$ cat src/rtl/fetch_stage.sv
// fetch_stage: MIPS instruction fetch with PC, imem handshake, redirects and IF/ID register.
// Optional IF_PERF_CNT_EN adds FetchCount/StallCount performance counters.
module fetch_stage #(
  parameter logic [31:0] RESET_PC   = 32'h0000_0000,
  parameter logic [31:0] HALT_INSTR = 32'hFFFF_FFFF
) (
  input  logic        clk,
  input  logic        rst_n,
  output logic [31:0] IMemAddr,
  output logic        IMemReq,
  input  logic        IMemReady,
  input  logic [31:0] IMemRdata,
  input  logic        StallF,
  input  logic        StallD,
  input  logic        FlushD,
  input  logic        BranchTakenD,
  input  logic [31:0] BranchTargetD,
  input  logic        JumpD,
  input  logic [31:0] JumpTargetD,
  input  logic        JrD,
  input  logic [31:0] JrTargetD,
  output logic [31:0] Instr_D,
  output logic [31:0] PCPlus4_D,
  output logic        ValidD,
  output logic        Halted
`ifdef IF_PERF_CNT_EN
  ,
  output logic [31:0] FetchCount,
  output logic [31:0] StallCount
`endif
);
  typedef enum logic [1:0] {IDLE, FETCH, WAIT, HALT} state_t;
  state_t state, state_nx;
  logic [31:0] pc, pc_nx, pc_plus4, redir_tgt;
  logic active, redir, is_halt, accept, load;
  // next-state, next-PC and handshake outputs
  always_comb begin
    pc_plus4  = pc + 32'd4;
    active    = (state == FETCH) || (state == WAIT);
    redir     = JrD || BranchTakenD || JumpD;
    redir_tgt = (JrD ? JrTargetD : BranchTakenD ? BranchTargetD : JumpTargetD) & 32'hFFFF_FFFC;
    is_halt   = active && IMemReady && (IMemRdata == HALT_INSTR);
    accept    = active && IMemReady && !StallF && !is_halt;
    load      = accept && !FlushD;
    pc_nx     = accept ? (redir ? redir_tgt : pc_plus4)
              : (active && !IMemReady && !StallF && redir) ? redir_tgt : pc;
    state_nx  = (state == IDLE) ? FETCH
              : (state == HALT || is_halt) ? HALT
              : IMemReady ? FETCH : WAIT;
    IMemReq   = active;
    IMemAddr  = pc;
    Halted    = (state == HALT);
  end
  // state and PC registers
  always_ff @(posedge clk or negedge rst_n) begin
    if (!rst_n) begin
      state <= IDLE;
      pc    <= RESET_PC;
    end else begin
      state <= state_nx;
      pc    <= pc_nx;
    end
  end
  // IF/ID pipeline register: stall holds, otherwise load instruction or bubble
  always_ff @(posedge clk or negedge rst_n) begin
    if (!rst_n) begin
      Instr_D   <= '0;
      PCPlus4_D <= '0;
      ValidD    <= 1'b0;
    end else if (!StallD) begin
      Instr_D   <= load ? IMemRdata : '0;
      PCPlus4_D <= load ? pc_plus4 : '0;
      ValidD    <= load;
    end
  end
`ifdef IF_PERF_CNT_EN
  // accepted-instruction and fetch-stall counters; idle in HALT since not active
  always_ff @(posedge clk or negedge rst_n) begin
    if (!rst_n) begin
      FetchCount <= '0;
      StallCount <= '0;
    end else begin
      if (load && !StallD) FetchCount <= FetchCount + 32'd1;
      if (active && (StallF || !IMemReady)) StallCount <= StallCount + 32'd1;
    end
  end
`endif
endmodule

$ cat config.mk
export PLATFORM = asap7
export DESIGN_NAME = fetch_stage
export DESIGN_NICKNAME = d
export VERILOG_FILES = /design/src/rtl/fetch_stage.sv
export SDC_FILE = /design/constraint.sdc
export NUM_CORES = 1
export LEC_CHECK = 0
export ABC_AREA = 1
export BUFFER_PORTS_ARGS = -buffer_cell BUFx3_ASAP7_75t_R
export CORE_UTILIZATION = 55
export CORNER = TC
export DETAILED_ROUTE_END_ITERATION = 8
export MAX_ROUTING_LAYER = M5
export PLACE_DENSITY_LB_ADDON = 0.15
export SYNTH_ARGS = -nofsm -noshare
export SYNTH_HDL_FRONTEND = slang
export SYNTH_SLANG_ARGS = --single-unit
$ cat constraint.sdc
# times in ps, capacitances in fF
create_clock -name clk -period 455 [get_ports clk]
set_input_delay 22.75 -clock clk [delete_from_list [all_inputs] [get_ports clk]]
set_output_delay 22.75 -clock clk [all_outputs]
set_load 2 [all_outputs]
==> impl_metrics.json <==
{
  "crit_required_ps": 502,
  "n_fill_cell": 858,
  "crit_end": "IMemAddr[22]",
  "fin_crit_ps": 365,
  "io_pins": 236,
  "critPathLaunchType": "register",
  "design_power_total_mw": 0.974,
  "firstDrtPassIters": 4,
  "syn_area_per_cell_um2": 0.127,
  "place.gp.congestion": 0.641,
  "leakage_nw": 97.8,
  "cellPowerDensity_nw_per_um2": 7880,
  "tightest_slew_ps": 204,
  "slew_headroom": 0.363,
  "status": "finished clean",
  "synth_seq_cells": 95,
  "clockBufferDepth": 2,
  "clock_latency_ps": 68,
  "hold_class": "input pin to register",
  "yosysMostFrequentCell": "INVx1",
  "synth_top_cell_by_area": "DFFASRHQNx1",
  "place_hpwl_um": 1670,
  "rows": 47,
  "peakVddDrop_mv": 3.15,
  "synth-main-ff-cell": "DFFASRHQNx1",
  "synth_common_cells": "108 x INVx1, 95 x DFFASRHQNx1, 80 x NAND2x1, 78 x NOR2x1, 70 x AND2x2",
  "dr.first_iter.drc_count": 214,
  "dieArea_um2": 223,
  "syn_to_final_growth_pct": 34.0,
  "max_freq_ghz": 2.74,
  "period_share": 0.802,
  "via_per_inst": 6.37,
  "cts_made_buffers": 9,
  "synth.area.top_cells": "DFFASRHQNx1 39%, NAND2x1 7.6%, NOR2x1 7.4%",
  "finalSetupViolCount": 0,
  "fin_cells": 1202,
  "timing.rr.end": "IMemAddr[22]",
  "postCtsSetupRepairBufs": 0,
  "ant_nets": 0,
  "yosysTopAreaCellShare": 0.390,
  "startpoint": "state[1]",
  "crit_path_max_fanout": 30,
  "nets": 1240,
  "clkSinkCount": 95,
  "core_um2": 164,
  "reg2reg_depth": 9,
  "final-hold-violation-count": 0,
  "p_switching_mw": 0.439,
  "p_sw_frac": 0.451,
  "worstSetupPathType": "register to register",
  "rsz0062_at_grt": "no",
  "p_seq_frac": 0.296,
  "drt_wl_total_um": 2240,
  "fin_tns_setup_ps": 0,
  "report.final.slew_viol_count": 0,
  "die_w_um": 14.9,
  "grt_pass1_vias": 7297,
  "seq_area_frac_synth": 0.390,
  "grt_max_degree": 65,
  "finClkSkew_ps": 6.05,
  "clk_pin_slew_worst_paths_ps": 32,
  "drive_above_1_share": 0.407,
  "grt_pass1_wl_um": 3600,
  "ys_warn_count": 1,
  "p_int_mw": 0.535,
  "grt_usage": 0.161,
  "cts_tree": "built",
  "worst-r2r-setup-slack_ps": 90,
  "port_buffers": 225,
  "n_antenna_cell": 0,
  "num_vias": 7657,
  "comb_power_share": 0.558,
  "grt_overflow": 0,
  "timing.rr.start": "state[1]",
  "htreeDepth": 3,
  "dp.cells": 1104,
  "power_frac_clock": 0.146,
  "detail_route.wl_per_cell_um": 1.86,
  "yosys.cell_types.count": 26,
  "start_util": 0.563,
  "cp.arrival_ps": 412,
  "async_flop_share": 1.00,
  "final_core_util": 0.755,
  "syn_inst": 726,
  "clock-root-buffer": "BUFx4",
  "drcViolationCount": 0,
  "die_y_um": 14.9,
  "end_kind": "register",
  "syn_area_um2": 92.2,
  "cap_violations": 0
}
-- worst max-delay path: stages (launching register included) --
cell and delay, ps:
DFFASRHQNx1 76, XOR2x2 43, NAND2x2 19, INVx1 12, NAND2x1 15, OAI21x1 30
NAND2x1 20, BUFx3 66, NOR2x1 31, AOI21x1 18
-- per-stage QoR --
stage | worst slack (ps) | hold slack (ps) | cell area (µm²)
4_1_cts | 94.8 | 5.56 | 124
5_1_grt | 75.9 | 4.41 | 124
3_3_place_gp | 98.1 | 46.5 | 116
2_1_floorplan | 142 | 1.59 | 96.5
6_report | 90.0 | 7.24 | 124
3_5_place_dp | 93.9 | 46.3 | 116
-- routing by layer --
metal / routed length (µm) / GRT usage
M7: 0 / -
M6: 0 / -
M5: 98 / 0.0400
M4: 304 / 0.0465
M3: 1030 / 0.231
M2: 810 / 0.291
-- registers in the layout, summed over array words and instances (netlist names) --
register	flops
Instr_D	32
IMemAddr	30
PCPlus4_D	30
state	2
ValidD	1
-- kinds of logic (layout without fill, tap and decap cells) --
logic type	count (synthesis)	in the layout	synth area share
and+or+nand+nor	257	257	0.250
AOI/OAI and AO/OA	196	196	0.230
DFF	95	95	0.390
buffers and inverters	155	440	0.0922
other	2	99	0.000948
xor gates and xnor gates	21	21	0.0365
-- final cells by class --
class	count	area [µm²]	area share
inverters	109	4.80	0.0388
repair buffers	315	26.4	0.214
clock inverters	4	0.350	0.00283
clock buffers	12	1.34	0.0109
flip-flops and latches	95	36.0	0.291
tie cells	99	4.33	0.0350
well taps	94	2.74	0.0222
multi-input cells	474	47.6	0.385
-- power by group through the flow --
stage / registers, mW / logic (mW) / clock network (mW)
final: 0.288 / 0.544 / 0.142
after global routing: 0.291 / 0.572 / 0.152
after CTS: 0.288 / 0.545 / 0.144
after detailed placement: 0.294 / 0.532 / 0
after global placement: 0.293 / 0.529 / 0
after floorplan: 0.289 / 0.391 / 0
-- how the worst min path moves through the flow --
stage | start | end | slack, ps | cells after the start
floorplan | rst_n | IMemAddr[10] | 2 | 0
global placement | rst_n | IMemAddr[20] | 46 | 1
detailed placement | rst_n | IMemAddr[20] | 46 | 1
CTS | rst_n | IMemAddr[19] | 6 | 4
global route | IMemRdata[28] | Instr_D[28] | 4 | 4
finish | JrTargetD[6] | IMemAddr[6] | 7 | 5
-- cells in the final DEF (no fill, tap or decap), drive strengths merged --
cell,synthesis,final
TIELO,1,4
NOR3,3,3
TIEHI,1,95
DFFASRHQN,95,95
OAI21,44,44
BUF,46,327
AO32,47,47
AOI21,33,33
AND3,5,5
INV,109,113
NAND3,3,3
XOR2,21,21
NOR2,79,79
OR2,13,13
OA211,12,12
AOI22,1,1
NAND2,82,82
AO21,59,59
AND2,70,70
OR3,2,2
-- repair_timing --
item	CTS	global route
endpoints found under the hold margin	89	4
gates resized for setup	0	0
hold buffers	81	1
(Power assumes the default switching activity.)
